**config.mk**
```make
export PLATFORM = asap7
export DESIGN_NAME = julia_collector
export DESIGN_NICKNAME = d
export VERILOG_FILES = /design/src/rtl/julia_pkg.sv /design/src/rtl/julia_rr_arbiter.sv /design/src/rtl/julia_collector.sv
export SDC_FILE = /design/constraint.sdc
export NUM_CORES = 1
export LEC_CHECK = 0
export BUFFER_PORTS_ARGS = -buffer_cell BUFx2_ASAP7_75t_R
export CAP_MARGIN = 10
export CORE_ASPECT_RATIO = 1.75
export CORE_UTILIZATION = 35
export CORNER = TC
export DETAILED_ROUTE_END_ITERATION = 10
export PLACE_DENSITY = 0.64
export SYNTH_ARGS = -nofsm -noshare
export SYNTH_HDL_FRONTEND = slang
export SYNTH_SLANG_ARGS = --single-unit
export TNS_END_PERCENT = 20
```
**constraint.sdc**
```tcl
# times in ps, capacitances in fF
create_clock -name clk -period 1955 [get_ports clk]
set_clock_uncertainty 15 [all_clocks]
set_input_delay 586.5 -clock clk [delete_from_list [all_inputs] [get_ports clk]]
set_output_delay 586.5 -clock clk [all_outputs]
set_load 2 [all_outputs]
```
**src/rtl/julia_pkg.sv**
```systemverilog
// -----------------------------------------------------------------------------
// julia_pkg
// Shared types and default constants for the Julia pixel collector.
//   collector_state_t : collector frame sequencing states
//   DEF_*             : default build parameters (8 workers, 32-bit address,
//                       8-bit pixel, 4-entry FIFO, 640x480 frame)
// -----------------------------------------------------------------------------
package julia_pkg;

  localparam int DEF_NUM_JULIA    = 8;
  localparam int DEF_ADDR_W       = 32;
  localparam int DEF_DATA_W       = 8;
  localparam int DEF_FIFO_DEPTH   = 4;
  localparam int DEF_FRAME_PIXELS = 307200;

  typedef enum logic [1:0] {
    IDLE    = 2'd0,
    COLLECT = 2'd1,
    DRAIN   = 2'd2
  } collector_state_t;

endpackage

```
**src/rtl/julia_rr_arbiter.sv**
```systemverilog
// -----------------------------------------------------------------------------
// julia_rr_arbiter
// Fair round-robin arbiter. Searches req upward from rr_ptr, wrapping modulo N,
// and grants the first requester. rr_ptr moves past the winner on a grant and
// holds otherwise.
// Ports:
//   clk, rst : clock, asynchronous active-high reset (rr_ptr -> 0)
//   req[N]   : request vector
//   en       : arbitration enable; gnt is zero when low
//   gnt[N]   : one-hot (or zero) grant, combinational
// -----------------------------------------------------------------------------
module julia_rr_arbiter #(
  parameter int N = 8
) (
  input  logic         clk,
  input  logic         rst,
  input  logic [N-1:0] req,
  input  logic         en,
  output logic [N-1:0] gnt
);

  localparam int PTR_W = (N > 1) ? $clog2(N) : 1;

  logic [PTR_W-1:0] rr_ptr;
  logic [PTR_W-1:0] next_ptr;
  logic [PTR_W-1:0] idx;
  logic [PTR_W:0]   sum;
  logic             found;

  // NOTE: every variable assigned in an always_comb gets a default first, so
  // no path leaves it unassigned and no latch is inferred.
  always_comb begin
    gnt      = '0;
    next_ptr = rr_ptr;
    found    = 1'b0;
    sum      = '0;
    idx      = '0;
    for (int k = 0; k < N; k++) begin
      // Candidate index (rr_ptr + k) mod N; N need not be a power of two.
      sum = {1'b0, rr_ptr} + (PTR_W+1)'(k);
      if (sum >= (PTR_W+1)'(N)) sum = sum - (PTR_W+1)'(N);
      idx = sum[PTR_W-1:0];
      if (en && !found && req[idx]) begin
        found    = 1'b1;
        gnt[idx] = 1'b1;
        next_ptr = (idx == PTR_W'(N-1)) ? '0 : idx + 1'b1;
      end
    end
  end

  // NOTE: sequential state is updated with non-blocking assignments so every
  // flop samples pre-edge values regardless of process evaluation order.
  always_ff @(posedge clk or posedge rst) begin
    if (rst)       rr_ptr <= '0;
    else if (found) rr_ptr <= next_ptr;
  end

endmodule

```
**src/rtl/julia_collector.sv**
```systemverilog
// -----------------------------------------------------------------------------
// julia_collector
// Collects finished pixels from NUM_JULIA Julia workers through a round-robin
// arbiter, buffers them in a small FIFO and presents them to the frame-buffer
// writer. Frame sequencing: IDLE -> COLLECT (FRAME_PIXELS grants) -> DRAIN
// (FIFO empties) -> IDLE with a one-cycle frame_done pulse.
// Ports:
//   clk, rst            : clock, asynchronous active-high reset
//   start               : one-cycle pulse, begins a frame (IDLE only)
//   done[NUM_JULIA]     : worker i holds a valid pixel until acked
//   cat_addr, cat_pixel : packed per-worker address / pixel
//   ack[NUM_JULIA]      : one-hot or zero, pixel taken from worker i this cycle
//   wr_valid/wr_ready   : FIFO head handshake to the writer
//   wr_addr, wr_data    : FIFO head contents
//   busy                : state != IDLE
//   frame_done          : one-cycle pulse when the frame has fully drained
//   stall_cycles        : (JULIA_COLLECT_STATS_EN only) saturating count of
//                         COLLECT cycles with a pending done and no grant
// Optional build macro: JULIA_COLLECT_STATS_EN
// -----------------------------------------------------------------------------
module julia_collector
  import julia_pkg::*;
#(
  parameter int NUM_JULIA    = DEF_NUM_JULIA,
  parameter int ADDR_W       = DEF_ADDR_W,
  parameter int DATA_W       = DEF_DATA_W,
  parameter int FIFO_DEPTH   = DEF_FIFO_DEPTH,
  parameter int FRAME_PIXELS = DEF_FRAME_PIXELS
) (
  input  logic                        clk,
  input  logic                        rst,
  input  logic                        start,
  input  logic [NUM_JULIA-1:0]        done,
  input  logic [NUM_JULIA*ADDR_W-1:0] cat_addr,
  input  logic [NUM_JULIA*DATA_W-1:0] cat_pixel,
  output logic [NUM_JULIA-1:0]        ack,
  output logic                        wr_valid,
  input  logic                        wr_ready,
  output logic [ADDR_W-1:0]           wr_addr,
  output logic [DATA_W-1:0]           wr_data,
  output logic                        busy,
  output logic                        frame_done
`ifdef JULIA_COLLECT_STATS_EN
  ,
  output logic [31:0]                 stall_cycles
`endif
);

  localparam int PTR_W = $clog2(FIFO_DEPTH);
  localparam int CNT_W = $clog2(FIFO_DEPTH + 1);
  localparam int PIX_W = $clog2(FRAME_PIXELS + 1);

  collector_state_t state_q, state_d;
  logic             frame_done_d;

  logic [CNT_W-1:0] fifo_cnt;
  logic [PTR_W-1:0] wr_ptr, rd_ptr;
  logic [ADDR_W-1:0] addr_mem [FIFO_DEPTH];
  logic [DATA_W-1:0] data_mem [FIFO_DEPTH];
  logic [PIX_W-1:0] pix_cnt;

  logic full, arb_en, push, pop, last_pixel;
  logic [ADDR_W-1:0] in_addr;
  logic [DATA_W-1:0] in_data;

  // Fullness is judged on the registered count only, so a pop in the same
  // cycle never frees a slot and wr_ready has no combinational path to ack.
  assign full   = (fifo_cnt == CNT_W'(FIFO_DEPTH));
  assign arb_en = (state_q == COLLECT) && !full;

  julia_rr_arbiter #(.N(NUM_JULIA)) u_arb (
    .clk (clk),
    .rst (rst),
    .req (done),
    .en  (arb_en),
    .gnt (ack)
  );

  assign push       = |ack;
  assign pop        = wr_valid && wr_ready;
  assign last_pixel = push && (pix_cnt == PIX_W'(FRAME_PIXELS - 1));

  always_comb begin
    state_d      = state_q;
    frame_done_d = 1'b0;
    case (state_q)
      IDLE:    if (start) state_d = COLLECT;
      COLLECT: if (last_pixel) state_d = DRAIN;
      DRAIN: begin
        if (fifo_cnt == '0 && !push) begin
          state_d      = IDLE;
          frame_done_d = 1'b1;
        end
      end
      default: state_d = IDLE;
    endcase
  end

  always_ff @(posedge clk or posedge rst) begin
    if (rst) begin
      state_q    <= IDLE;
      frame_done <= 1'b0;
    end else begin
      state_q    <= state_d;
      frame_done <= frame_done_d;
    end
  end

  // Accepted-pixel counter; COLLECT leaves on the grant that reaches
  // FRAME_PIXELS, so it never wraps.
  always_ff @(posedge clk or posedge rst) begin
    if (rst)                          pix_cnt <= '0;
    else if (state_q == IDLE && start) pix_cnt <= '0;
    else if (push)                    pix_cnt <= pix_cnt + 1'b1;
  end

  // Select the granted worker's slice; ack is one-hot so OR-ing is exact.
  always_comb begin
    in_addr = '0;
    in_data = '0;
    for (int i = 0; i < NUM_JULIA; i++) begin
      if (ack[i]) begin
        in_addr = in_addr | cat_addr[i*ADDR_W +: ADDR_W];
        in_data = in_data | cat_pixel[i*DATA_W +: DATA_W];
      end
    end
  end

  // NOTE: the storage array has no reset; validity is tracked by fifo_cnt
  // alone, which keeps the memory free of reset fan-out.
  always_ff @(posedge clk) begin
    if (push) begin
      addr_mem[wr_ptr] <= in_addr;
      data_mem[wr_ptr] <= in_data;
    end
  end

  always_ff @(posedge clk or posedge rst) begin
    if (rst) begin
      wr_ptr   <= '0;
      rd_ptr   <= '0;
      fifo_cnt <= '0;
    end else begin
      if (push) wr_ptr <= wr_ptr + 1'b1;
      if (pop)  rd_ptr <= rd_ptr + 1'b1;
      case ({push, pop})
        2'b10:   fifo_cnt <= fifo_cnt + 1'b1;
        2'b01:   fifo_cnt <= fifo_cnt - 1'b1;
        default: fifo_cnt <= fifo_cnt;
      endcase
    end
  end

  assign wr_valid = (fifo_cnt != '0);
  assign wr_addr  = addr_mem[rd_ptr];
  assign wr_data  = data_mem[rd_ptr];
  assign busy     = (state_q != IDLE);

`ifdef JULIA_COLLECT_STATS_EN
  // In COLLECT a pending done without a grant can only mean the FIFO is full.
  always_ff @(posedge clk or posedge rst) begin
    if (rst)
      stall_cycles <= '0;
    else if (state_q == IDLE && start)
      stall_cycles <= '0;
    else if (state_q == COLLECT && |done && !push && stall_cycles != '1)
      stall_cycles <= stall_cycles + 1'b1;
  end
`endif

endmodule

```
## Word level (Yosys, flattened, before mapping)

Memories as Yosys holds them, arrays and structs flattened.
Index checks and enable logic that the tools add are counted.

| word-level totals | value |
|---|---|
| bits in writable memories | 160 |
| memories | 2 |
| word-level logic and storage cells | 245 |
| flip-flop bits (word level) | 32 |
| output and inout bits | 51 |
| input port bits | 332 |

| operators by class | value |
|---|---|
| add/sub/neg operators | 28 |
| eq/ne operators | 17 |
| bitwise logic cells | 21 |
| magnitude comparators | 24 |
| reductions and logical operators | 47 |
| multiplexer cells | 99 |

Memory list:

| memory | words | bits a word | read ports | clocked after memory_dff | wr ports | line | RTL |
|---|---|---|---|---|---|---|---|
| addr_mem | 4 | 32 | 1 | 0 | 1 | julia_collector.sv:58 | `logic [ADDR_W-1:0] addr_mem [FIFO_DEPTH];` |
| data_mem | 4 | 8 | 1 | 0 | 1 | julia_collector.sv:59 | `logic [DATA_W-1:0] data_mem [FIFO_DEPTH];` |

Operator list:

| kind | count |
|---|---|
| 2-to-1 mux 32 bit | 8 |
| bitwise OR 32 bit | 7 |
| 2-to-1 mux 8 bit | 16 |
| bitwise OR 8 bit | 14 |
| 2-to-1 mux 3 bit | 24 |
| 2-to-1 mux 19 bit | 2 |
| < comparator 3 x 4 -> 1 bit, second input constant | 8 |
| greater-or-equal comparator 4 bit, second input constant | 7 |
| logical AND 1 bit | 28 |
| 2-to-1 mux 1 bit | 28 |
| adder 3 x 1 -> 3 bit, second input constant | 9 |
| equality test 3 bit, second input constant | 9 |
| subtractor 3 x 1 -> 3 bit, second input constant | 9 |
| binary-select mux 1 bit (select 3 bit) | 8 |
| demux 1 bit (select 3 bit) | 8 |
| greater-or-equal comparator 3 x 1 -> 1 bit, second input constant | 8 |
| adder 19 x 1 -> 19 bit, second input constant | 1 |
| equality test 19 bit, second input constant | 1 |
| adder 3 x 3 -> 4 bit, second input constant | 4 |
| zero test 1 bit | 9 |
| adder 3 x 2 -> 4 bit, second input constant | 2 |
| nonzero test 8 bit | 1 |
| OR reduction 8 bit | 1 |
| 2-to-1 mux 2 bit | 3 |
| other kinds (14) | 21 |

## Logic depth before layout (Yosys ltp)

Gate-level depths: netlist (run 1).

| depth | value |
|---|---|
| word-level depth | 49 |
| gate-level depth with buffers | 16 |
| depth with buffers taken out | 10 |

## Cells and area by module

Synthesis (run 1) repeated with hierarchy kept, for this count alone.

| unflattened totals | value |
|---|---|
| cell total of the unflattened synthesis | 1393 |
| area total of the unflattened synthesis | 178.897 um^2 |

Modules (own cells, without submodules):

| module | area each (um^2) | cells each | seq. area each (um^2) | times used |
|---|---|---|---|---|
| julia_collector | 154.767 | 1177 | 57.649 | 1 |
| julia_rr_arbiter | 24.130 | 216 | 1.137 | 1 |

## Least setup slack after synthesis (run 1)

Ideal clock, no wire load.

| path | value |
|---|---|
| kind | input to output |
| start point | input port done[3] |
| end point | output port ack[6] |
| data arrival time | 929.5 ps |
| path buffers | 4 |
| path slack | 424.0 ps |
| cell stages on the path | 12 |
| required time | 1353.5 ps |
| cells stage by stage | NAND2x1 > OA211x2 > OR4x1 > OA211x2 > AND3x2 > BUFx6f > AO32x1 > AO221x1 > OR3x1 > BUFx3 > BUFx6f > BUFx3 |

| on the way | value |
|---|---|
| cells in the longest elaborated chain, start to end | 32 |
| elaborated cells on any way between the ends | 60 |
| classes of those cells | mux (31); bitwise (7); reduce/logical (22) |

RTL lines:

| element | line | RTL |
|---|---|---|
| from (decl) | julia_collector.sv:33 | `input logic [NUM_JULIA-1:0] done,` |
| binary-select mux 1 bit (select 3 bit) | julia_rr_arbiter.sv:43 | `if (en && !found && req[idx]) begin` |
| 2-to-1 mux 1 bit (not written as such) | julia_rr_arbiter.sv:43 |  |
| logical AND 1 bit | julia_rr_arbiter.sv:43 |  |
| 2-to-1 mux 1 bit | julia_rr_arbiter.sv:43 |  |
| zero test 1 bit | julia_rr_arbiter.sv:43 |  |
| logical AND 1 bit (2 in a row) | julia_rr_arbiter.sv:43 |  |
| 2-to-1 mux 1 bit | julia_rr_arbiter.sv:43 |  |
| zero test 1 bit | julia_rr_arbiter.sv:43 |  |
| [... 12 more ...] | -- |  |
| logical AND 1 bit (2 in a row) | julia_rr_arbiter.sv:43 |  |
| 2-to-1 mux 1 bit | julia_rr_arbiter.sv:43 |  |
| zero test 1 bit | julia_rr_arbiter.sv:43 |  |
| logical AND 1 bit (2 in a row) | julia_rr_arbiter.sv:43 |  |
| 2-to-1 mux 1 bit | julia_rr_arbiter.sv:43 |  |
| zero test 1 bit | julia_rr_arbiter.sv:43 |  |
| logical AND 1 bit (2 in a row) | julia_rr_arbiter.sv:43 |  |
| 2-to-1 mux 8 bit * | julia_rr_arbiter.sv:43 |  |
| to (decl) | julia_collector.sv:36 | `output logic [NUM_JULIA-1:0] ack,` |

Mark *: on every way between the ends. The rest lies on a longest branch, timed or not. The select of a mux whose other input is x is not followed.

## Final worst setup path (run 1)

| path | value |
|---|---|
| start point | input port done[5] |
| end point | output port ack[5] |

Same word-level chain as after synthesis.

==> out/qor.yml, run 1 <==
route:
  wl_m3_mm: 3.286
  wl_m4_um: 689
  dr.pass1.iters: 4
  wl_m2_mm: 2.317
  totalWireLength_mm: 6.639
  drtIter0Drc: 286
  vias_per_cell: 8.086
  drcViolationCount: 0
  ant_nets: 0
  num_vias: 17458
  wl_per_cell_um: 3.075
sta:
  slew_violations: 0
  setup_viol: 0
  worst_pin_slew_ps: 254.4
  maxSlewHeadroom: 0.2049
  grt_setup_unrepaired: "false"
  hold_violations: 0
  finalWorstSetupSlack_ps: 331.2
  post-route-min-period_ps: 1624
  fmax_mhz: 615.8
  fin_setup_tns_ps: 0
  period_share: 0.8306
place:
  gp_congestion: 0.5879
  hpwl_mm: 4.754
  placed_area_um2: 239.5
  placement.io_buffers: 382
  place_ws_ps: 341.9
setup_path:
  arrival_ps: 1022
  crit_family: "simple AND/OR/NAND/NOR gates"
  cp_common_cell: "BUFx2"
  crit_type: "in -> out"
  critPathLaunch: "done[5]"
  r2r_setup_slack_ps: 1062
  critPathRequiredTime_ps: 1354
  critPathLaunchType: "primary input"
  crit-reg2reg-launch: "u_arb.rr_ptr[0]"
  crit_chain: "BUFx2 > NAND2x1 > OA211x2 > OR5x1 > AND2x2 > AND5x2 > AND2x4 > AO32x2 > OR2x2 > BUFx2"
  cp.buffers_inverters: 2
  cpPeakStageDelay_ps: 108
  slowest_stage: "AO32x2"
  crit_path_end_kind: "output pin"
  cp_max_fo: 41
die:
  die_h_um: 34.58
  die_w_um: 20.62
  core_um2: 601.9
  ios: 383
  initial_core_util: 0.3527
  die_area_um2: 712.9
  row_count: 120
cts:
  cts_hold_buffers: 0
  cts_tree: "done"
  postCtsSetupBuffers: 0
  cts_buffer_depth: 2
  cts_inserted_buffers: 17
  clk_pin_slew_ps: 14
  clockRootBuffer: "BUFx8"
  clock-sinks: 192
  clock_latency_ps: 88
  h-tree-depth: 4
  cts_resized: 0
synthesis:
  synth_ff_type: "DFFHQNx1"
  ys_ff_latch: 192
  seq_area_frac_synth: 0.2769
  synth_cells: 1591
  avgSynthCellArea_um2: 0.1334
  synth.distinct_cells: 43
  synthesis.area_um2: 212.3
  yosys_warnings: 1
  async_flop_share: 0.1667
finish:
  area_growth_pct: 16.91
  diodes: 0
  mostFrequentLayoutCells: "BUFx2, NAND2x1, AO21x1"
  final_common_cell: "BUFx2"
  fin_nets: 2240
  fillers: 2920
  final_core_util: 0.4124
  stdcell_area_um2: 248.2
  drive_gt1_frac: 0.5128
global_routing:
  first_global_vias: 16296
  grt_util_all_layers: 0.1096
  grt_max_degree: 124
  grt_pass1_wl_mm: 9.544
  grt-ovfl-total: 0
worst_hold_path:
  min_from: "pix_cnt[15]"
  hp-class: "reg -> reg"
flow_run:
  maxCapViolations: 0
run_status:
  outcome: "completed"
[per-layer routing]
layer | part of all wire | up-vias | GRT usage
M7 | 0 | - | 0
M6 | 0 | 0 | 0
M5 | 0.052 | 0 | 0.04183
M4 | 0.10 | 223 | 0.03610
M3 | 0.49 | 1204 | 0.2316
M2 | 0.35 | 9556 | 0.2235
M1 | - | 6475 | -
[flip-flops by register name (all words and copies together), names as in the netlist]
signal,count
frame_done,1
wr_ptr,2
rd_ptr,2
pix_cnt,19
addr_mem,128
data_mem,32
state_q,2
u_arb.rr_ptr,3
fifo_cnt,3
[synthesized netlist by cell type (all sizes together), types with 40 or more instances]
master,instances,area (um^2)
AND2,76,6.707
AO21,209,18.28
AO222,40,6.998
BUF,138,11.14
DFFHQN,160,46.66
INV,68,2.989
NAND2,220,19.30
OA21,135,13.78
OA211,57,6.648
OA31,160,34.99
OAI21,50,5.832
OR2,47,4.112
OR4,58,5.919
[final timing paths]
| kind | endpoint | cells past startpoint |
|---|---|---|
| worst max-delay path | ack[5] | 10 |
| worst min-delay path | pix_cnt[15] | 1 |
| worst max register to register | addr_mem[2][2] | 12 |
| worst min register to register | pix_cnt[15] | 1 |
| max in group asynchronous | u_arb.rr_ptr[2] | 3 |
| min in group asynchronous | frame_done | 3 |
[cell type report]
| type | count | area, um^2 | area share |
|---|---|---|---|
| flip-flops and latches | 192 | 58.79 | 0.2369 |
| repair buffers | 405 | 30.79 | 0.1241 |
| clock inverters | 5 | 0.4082 | 0.001645 |
| well taps | 240 | 6.998 | 0.02820 |
| clock buffers | 25 | 7.407 | 0.02984 |
| multi-input cells | 1192 | 139.4 | 0.5616 |
| tie cells | 32 | 1.400 | 0.005640 |
| inverters | 68 | 3.018 | 0.01216 |
[metrics by stage]
stage	cells	hold slack, ps
after floorplan	1622	42.67
after global placement	2127	46.41
after detailed placement	2127	46.22
after CTS	2157	45.86
after global routing	2159	48.88
final	2159	46.37
[cell families (layout without fill, tap and decap cells)]
group                     count (synthesis)  count (layout)  synth area share
AOI/OAI and AO/OA                       700             700            0.4399
xor gates and xnor gates                 19              19           0.01435
buffers and inverters                   206             503           0.06655
DFF                                     192             192            0.2769
other                                     1              32         0.0002060
and+or+nand+nor                         473             473            0.2021
Power of run 1 is left out: the tool's default activity adds up to more than one toggle a clock period on the data nets, which glitch-free logic cannot reach.
==> inputs of run 2 (changes only) <==
==> constraint.sdc (replaced) <==
# times in ps, capacitances in fF
create_clock -name clk -period 1665 [get_ports clk]
set_clock_uncertainty 15 [all_clocks]
set_input_delay 499.5 -clock clk [delete_from_list [all_inputs] [get_ports clk]]
set_output_delay 499.5 -clock clk [all_outputs]
set_load 2 [all_outputs]
==> out/qor.yml, run 2 (synthesis gave the netlist of run 1 again) <==
place:
  place_ws_ps: 157.6  # was 341.9 ps
  placement.io_buffers: 382  # unchanged
  hpwl_mm: 4.692  # was 4.754 mm
  gp_congestion: 0.5853  # was 0.5879
  dp_cells: 2124  # was 2127
finish:
  fin_nets: 2236  # was 2240
  reg_top3: "addr_mem (128), data_mem (32), pix_cnt (19)"  # unchanged
  fillers: 2969  # was 2920
  diodes: 0  # unchanged
  fin_cells: 2157  # was 2159
  regMostFlops: "addr_mem"  # unchanged
  drive_gt1_frac: 0.5117  # was 0.5128
  mostFrequentLayoutCells: "BUFx2, NAND2x1, AO21x1"  # unchanged
  largest_reg_flops: 128  # unchanged
  area_growth_pct: 16.64  # was 16.91%
  final_common_cell: "BUFx2"  # unchanged
sta:
  worst_pin_slew_ps: 288.4  # was 254.4 ps
  fmax_mhz: 666.0
  setup_viol: 0  # unchanged
  post-route-min-period_ps: 1502
  finalWorstSetupSlack_ps: 163.5  # was 331.2 ps
  grt_setup_unrepaired: "false"  # unchanged
  hold_violations: 0  # unchanged
  period_share: 0.9018
  fin_setup_tns_ps: 0  # unchanged
  maxSlewHeadroom: 0.09862  # was 0.2049
  slew_violations: 0  # unchanged
  holdWs_ps: 46.32  # was 46.37 ps
global_routing:
  grt_pass1_wl_mm: 9.669  # was 9.544 mm
  grt_util_all_layers: 0.1107  # was 0.1096
  grt-ovfl-total: 0  # unchanged
  grt_max_degree: 122  # was 124
  first_global_vias: 16554  # was 16296
cts:
  cts_inserted_buffers: 17  # unchanged
  cts_resized: 0  # unchanged
  cts_tree: "done"  # unchanged
  clockRootBuffer: "BUFx8"  # unchanged
  clock_latency_ps: 86  # was 88 ps
  postCtsSetupBuffers: 0  # unchanged
  clock-sinks: 192  # unchanged
  clk_pin_slew_ps: 14  # about the same
  cts_hold_buffers: 0  # unchanged
  cts_buffer_depth: 2  # unchanged
  h-tree-depth: 4  # unchanged
setup_path:
  critPathRequiredTime_ps: 1151  # was 1354 ps
  rr_worst_depth: 11  # was 12
  arrival_ps: 987  # was 1022 ps
  critPathLaunchType: "primary input"  # unchanged
  crit_type: "in -> out"  # unchanged
  critPathLaunch: "done[0]"  # was done[5]
  crit_path_end_kind: "output pin"  # unchanged
  cp_max_fo: 26  # was 41
  crit-reg2reg-launch: "u_arb.rr_ptr[0]"  # unchanged
  rr_endpoint: "addr_mem[1][0]"  # was addr_mem[2][2]
  r2r_setup_slack_ps: 758  # was 1062 ps
  crit_chain: "BUFx2 > AND2x2 > AOI21x1 > AO221x1 > OR2x2 > AND5x2 > AND3x1 > AO221x1 > OR2x2 > BUFx2"  # was BUFx2 > NAND2x1 > OA211x2 > OR5x1 > AND2x2 > AND5x2 > AND2x4 > AO32x2 > OR2x2 > BUFx2
  slowest_stage: "OR2x2"  # was AO32x2
  cpPeakStageDelay_ps: 89  # was 108 ps
die:
  core_um2: 601.9  # unchanged
  ios: 383  # unchanged
  initial_core_util: 0.3527  # unchanged
  die_w_um: 20.62  # unchanged
  row_count: 120  # unchanged
  die_h_um: 34.58  # unchanged
  die_area_um2: 712.9  # unchanged
route:
  drcViolationCount: 0  # unchanged
  dr.pass1.iters: 6  # was 4
  vias_per_cell: 8.096  # was 8.086
  wl_per_cell_um: 3.092  # was 3.075 um
  totalWireLength_mm: 6.670  # was 6.639 mm
  num_vias: 17464  # was 17458
  drtIter0Drc: 289  # was 286
  ant_nets: 0  # unchanged
run_status:
  outcome: "completed"  # unchanged
flow_run:
  maxCapViolations: 0  # unchanged
worst_hold_path:
  hp-class: "reg -> reg"  # unchanged
  min_from: "pix_cnt[15]"  # unchanged
  min_to: "pix_cnt[15]"  # unchanged
  min_path_cells: 1  # unchanged
[run 2: cell types whose count changed in the layout (fill, tap and decap cells not counted)]
cell	change
BUFx6f	+2
BUFx3	-5
BUFx24	-2
CKINVDCx5p33	+1
BUFx4f	-1
INVx1	+1
INVx5	+2
[run 2: how the worst max path moves through the flow]
stage / end / slack, ps / cells past startpoint
finish: ack[7] / 163 / 10
global placement: ack[7] / 166 / 10
floorplan: ack[6] / 308 / 12
CTS: ack[7] / 158 / 10
detailed placement: ack[7] / 158 / 10
global route: ack[7] / 137 / 10
[run 2: critical path: cells and delay by family]
| kind | cells | cell delay, ps |
|---|---|---|
| AND/OR/NAND/NOR | 5 | 249 |
| AO/OA/AOI/OAI | 3 | 157 |
| buffers and inverters | 2 | 61 |
[run 2: per-stage QoR]
step / cell area, um^2 / util
detailed placement: 239.2 / 0.3975
CTS: 247.2 / 0.4107
global placement: 239.2 / 0.3975
floorplan: 213.6 / -
global route: 247.6 / 0.4114
finish: 247.6 / 0.4114
[run 2: routing by layer]
layer  GRT usage  up-vias  routed length (um)
M1             -     6469                   -
M2        0.2261     9529                2357
M3        0.2301     1215                3262
M4       0.03930      251                 682
M5       0.04419        0                 368
M6             0        0                   0
M7             0        -                   0
[run 2: cell type report]
type	count	area, um^2	share of cell area
Multi-Input combinational cell	1192	139.4	0.5629
Clock inverter	9	0.9769	0.003945
Sequential cell	192	58.79	0.2374
Inverter	68	3.018	0.01219
Tie cell	32	1.400	0.005653
Tap cell	240	6.998	0.02826
Clock buffer	23	6.969	0.02815
Timing Repair Buffer	401	30.09	0.1215
Power of run 2 is left out for the same reason.
==> inputs of run 3 (changes only) <==
--- a/config.mk
+++ b/config.mk
@@ -11,8 +11,10 @@
 export CORE_UTILIZATION = 35
 export CORNER = TC
 export DETAILED_ROUTE_END_ITERATION = 10
-export PLACE_DENSITY = 0.64
+export PLACE_DENSITY = 0.65
 export SYNTH_ARGS = -nofsm -noshare
 export SYNTH_HDL_FRONTEND = slang
+export SYNTH_HIERARCHICAL = 1
+export SYNTH_MINIMUM_KEEP_SIZE = 0
 export SYNTH_SLANG_ARGS = --single-unit
 export TNS_END_PERCENT = 20
==> out/qor.yml, run 3 <==
sta:
  maxSlewHeadroom: 0.1789  # was 0.09862
  grt_setup_unrepaired: "false"  # unchanged
  period_share: 0.8610  # was 0.9018
  worst_pin_slew_ps: 262.7  # was 288.4 ps
  slew_violations: 0  # unchanged
  hold_violations: 0  # unchanged
  fmax_mhz: 697.6  # was 666.0 MHz
  setup_viol: 0  # unchanged
  fin_setup_tns_ps: 0  # unchanged
  post-route-min-period_ps: 1434  # was 1502 ps
route:
  ant_nets: 0  # unchanged
  totalWireLength_mm: 5.408  # was 6.670 mm
  vias_per_cell: 7.767  # was 8.096
  dr.pass1.iters: 5  # was 6
  num_vias: 15176  # was 17464
  drcViolationCount: 0  # unchanged
  wl_per_cell_um: 2.768  # was 3.092 um
  drtIter0Drc: 279  # was 289
worst_hold_path:
  hp-class: "reg -> reg"  # unchanged
global_routing:
  grt_pass1_wl_mm: 7.916  # was 9.669 mm
  first_global_vias: 13998  # was 16554
  grt-ovfl-total: 0  # unchanged
  grt_max_degree: 122  # unchanged
  grt_util_all_layers: 0.1049  # was 0.1107
synthesis:
  synth_top_cell_by_area: "DFFHQNx1"  # unchanged
  synth.distinct_cells: 42  # was 43
  seq_area_frac_synth: 0.3286  # was 0.2769
  ys_ff_latch: 192  # unchanged
  yosys_warnings: 33  # was 1
  yosysMostFrequentCell: "NAND2x1"  # unchanged
  ys_top_cells_by_area: "DFFHQNx1, AO22x1, NAND2x1, OA21x2, DFFASRHQNx1"  # was DFFHQNx1, OA31x2, NAND2x1, AO21x1, OA21x2
  synth_cells: 1393  # was 1591
  async_flop_share: 0.1667  # unchanged
  netlist.area_leader.share: 0.2608  # was 0.2198
  synthTopCellsByCount: "NAND2x1, OA21x2, AO22x1, DFFHQNx1, BUFx2"  # was NAND2x1, AO21x1, DFFHQNx1, OA31x2, OA21x2
  avgSynthCellArea_um2: 0.1284  # was 0.1334 um^2
  synth_ff_type: "DFFHQNx1"  # unchanged
  synthesis.area_um2: 178.9  # was 212.3 um^2
place:
  gp_congestion: 0.6373  # was 0.5853
  placement.io_buffers: 382  # unchanged
  placed_area_um2: 206.5  # was 239.2 um^2
  hpwl_mm: 3.947  # was 4.692 mm
finish:
  reg_top3: "addr_mem (128), data_mem (32), pix_cnt (19)"  # unchanged
  diodes: 0  # unchanged
  largest_reg_flops: 128  # unchanged
  fin_nets: 2053  # was 2236
  final_common_cell: "BUFx2"  # unchanged
  stdcell_area_um2: 213.9  # was 247.6 um^2
  regMostFlops: "addr_mem"  # unchanged
  mostFrequentLayoutCells: "BUFx2, NAND2x1, OA21x2"  # was BUFx2, NAND2x1, AO21x1
  drive_gt1_frac: 0.4481  # was 0.5117
  area_growth_pct: 19.57  # was 16.64%
cts:
  h-tree-depth: 4  # unchanged
  postCtsSetupBuffers: 0  # unchanged
  clock_latency_ps: 83  # was 86 ps
  cts_hold_buffers: 0  # unchanged
  cts_resized: 0  # unchanged
  clockRootBuffer: "BUFx8"  # unchanged
  cts_inserted_buffers: 17  # unchanged
  cts_tree: "done"  # unchanged
  clock-sinks: 192  # unchanged
  cts_buffer_depth: 2  # unchanged
  clk_pin_slew_ps: 14  # about the same
setup_path:
  cp_max_fo: 42  # was 26
  critPathRequiredTime_ps: 1151  # about the same
  crit_chain: "BUFx2 > AND2x2 > AO21x1 > OA222x2 > AO32x1 > NOR3x1 > AO32x1 > AO21x1 > AO221x1 > AO221x1 > BUFx3 > BUFx2"  # was BUFx2 > AND2x2 > AOI21x1 > AO221x1 > OR2x2 > AND5x2 > AND3x1 > AO221x1 > OR2x2 > BUFx2
  arrival_ps: 919  # was 987 ps
  crit_type: "in -> out"  # unchanged
  critPathLaunchType: "primary input"  # unchanged
  crit_path_end_kind: "output pin"  # unchanged
  cpPeakStageDelay_ps: 48  # was 89 ps
  slowest_stage: "OA222x2"  # was OR2x2
run_status:
  outcome: "completed"  # unchanged
die:
  core_um2: 506.8  # was 601.9 um^2
  die_w_um: 19.09  # was 20.62 um
  row_count: 110  # was 120
  die_area_um2: 609.1  # was 712.9 um^2
  die_h_um: 31.91  # was 34.58 um
  ios: 383  # unchanged
  initial_core_util: 0.3530  # was 0.3527
flow_run:
  maxCapViolations: 0  # unchanged
run 3: cell count changes after synthesis, moves of 21 or more:
cell	before	now
AO22x1	2	162
OA31x2	160	0
AO21x1	209	63
AND2x2	75	33
AO222x2	40	4
OA21x2	135	170
BUFx2	116	95
run 3: layout make-up:
type | count | area (um^2)
Fill cell | 2466 | 292.9
Multi-Input combinational cell | 1012 | 107.3
Sequential cell | 192 | 58.79
Timing Repair Buffer | 399 | 29.63
Tap cell | 220 | 6.415
Clock buffer | 18 | 5.511
Inverter | 67 | 2.974
Clock inverter | 14 | 1.881
Tie cell | 32 | 1.400
run 3: metrics by stage:
step | setup WS [ps] | util | hold WS [ps] | cells
floorplan | 352.4 | - | 48.01 | 1423
CTS | 240.9 | 0.4221 | 49.65 | 1954
global route | 224.4 | 0.4221 | 51.15 | 1954
finish | 231.5 | 0.4221 | 49.36 | 1954
global placement | 243.4 | 0.4075 | 49.27 | 1922
detailed placement | 240.8 | 0.4075 | 49.13 | 1922
run 3: worst paths after layout:
| path | to | cells after the start | from | slack, ps |
|---|---|---|---|---|
| max in group asynchronous | pix_cnt[5] | 2 | rst | 1123 |
| hold reg to reg | addr_mem[1][1] | 2 | addr_mem[1][1] | 49 |
| hold / removal | addr_mem[1][1] | 2 | addr_mem[1][1] | 49 |
| setup reg to reg | addr_mem[3][1] | 19 | state_q[0] | 583 |
| min in group asynchronous | u_arb/rr_ptr[2] | 2 | rst | 406 |
| setup / recovery | ack[1] | 12 | done[2] | 231 |
run 3: logic make-up (layout without fill, tap and decap cells):
| kind of cell | Yosys count | in the layout | share of synthesized area |
|---|---|---|---|
| AO/OA/AOI/OAI | 550 | 550 | 0.3578 |
| AND/OR/NAND/NOR | 443 | 443 | 0.2249 |
| flip-flops | 192 | 192 | 0.3286 |
| buffers and inverters | 187 | 498 | 0.07107 |
| other | 2 | 32 | 0.0004890 |
| XOR/XNOR | 19 | 19 | 0.01711 |
run 3: routing by layer:
| layer | wire, um | share of wire | vias to the layer above | global-route usage |
|---|---|---|---|---|
| M7 | 0 | 0 | - | 0 |
| M6 | 0 | 0 | 0 | 0 |
| M5 | 214 | 0.040 | 0 | 0.03043 |
| M4 | 637 | 0.12 | 201 | 0.04398 |
| M3 | 2769 | 0.51 | 1163 | 0.2315 |
| M2 | 1787 | 0.33 | 8155 | 0.2025 |
| M1 | - | - | 5657 | - |
run 3: critical path, delay by kind of cell:
| kind | cells | cell delay, ps |
|---|---|---|
| buffers and inverters | 3 | 105 |
| AOI/OAI and AO/OA | 7 | 242 |
| and+or+nand+nor | 2 | 62 |
Power of run 3 is left out for the same reason.
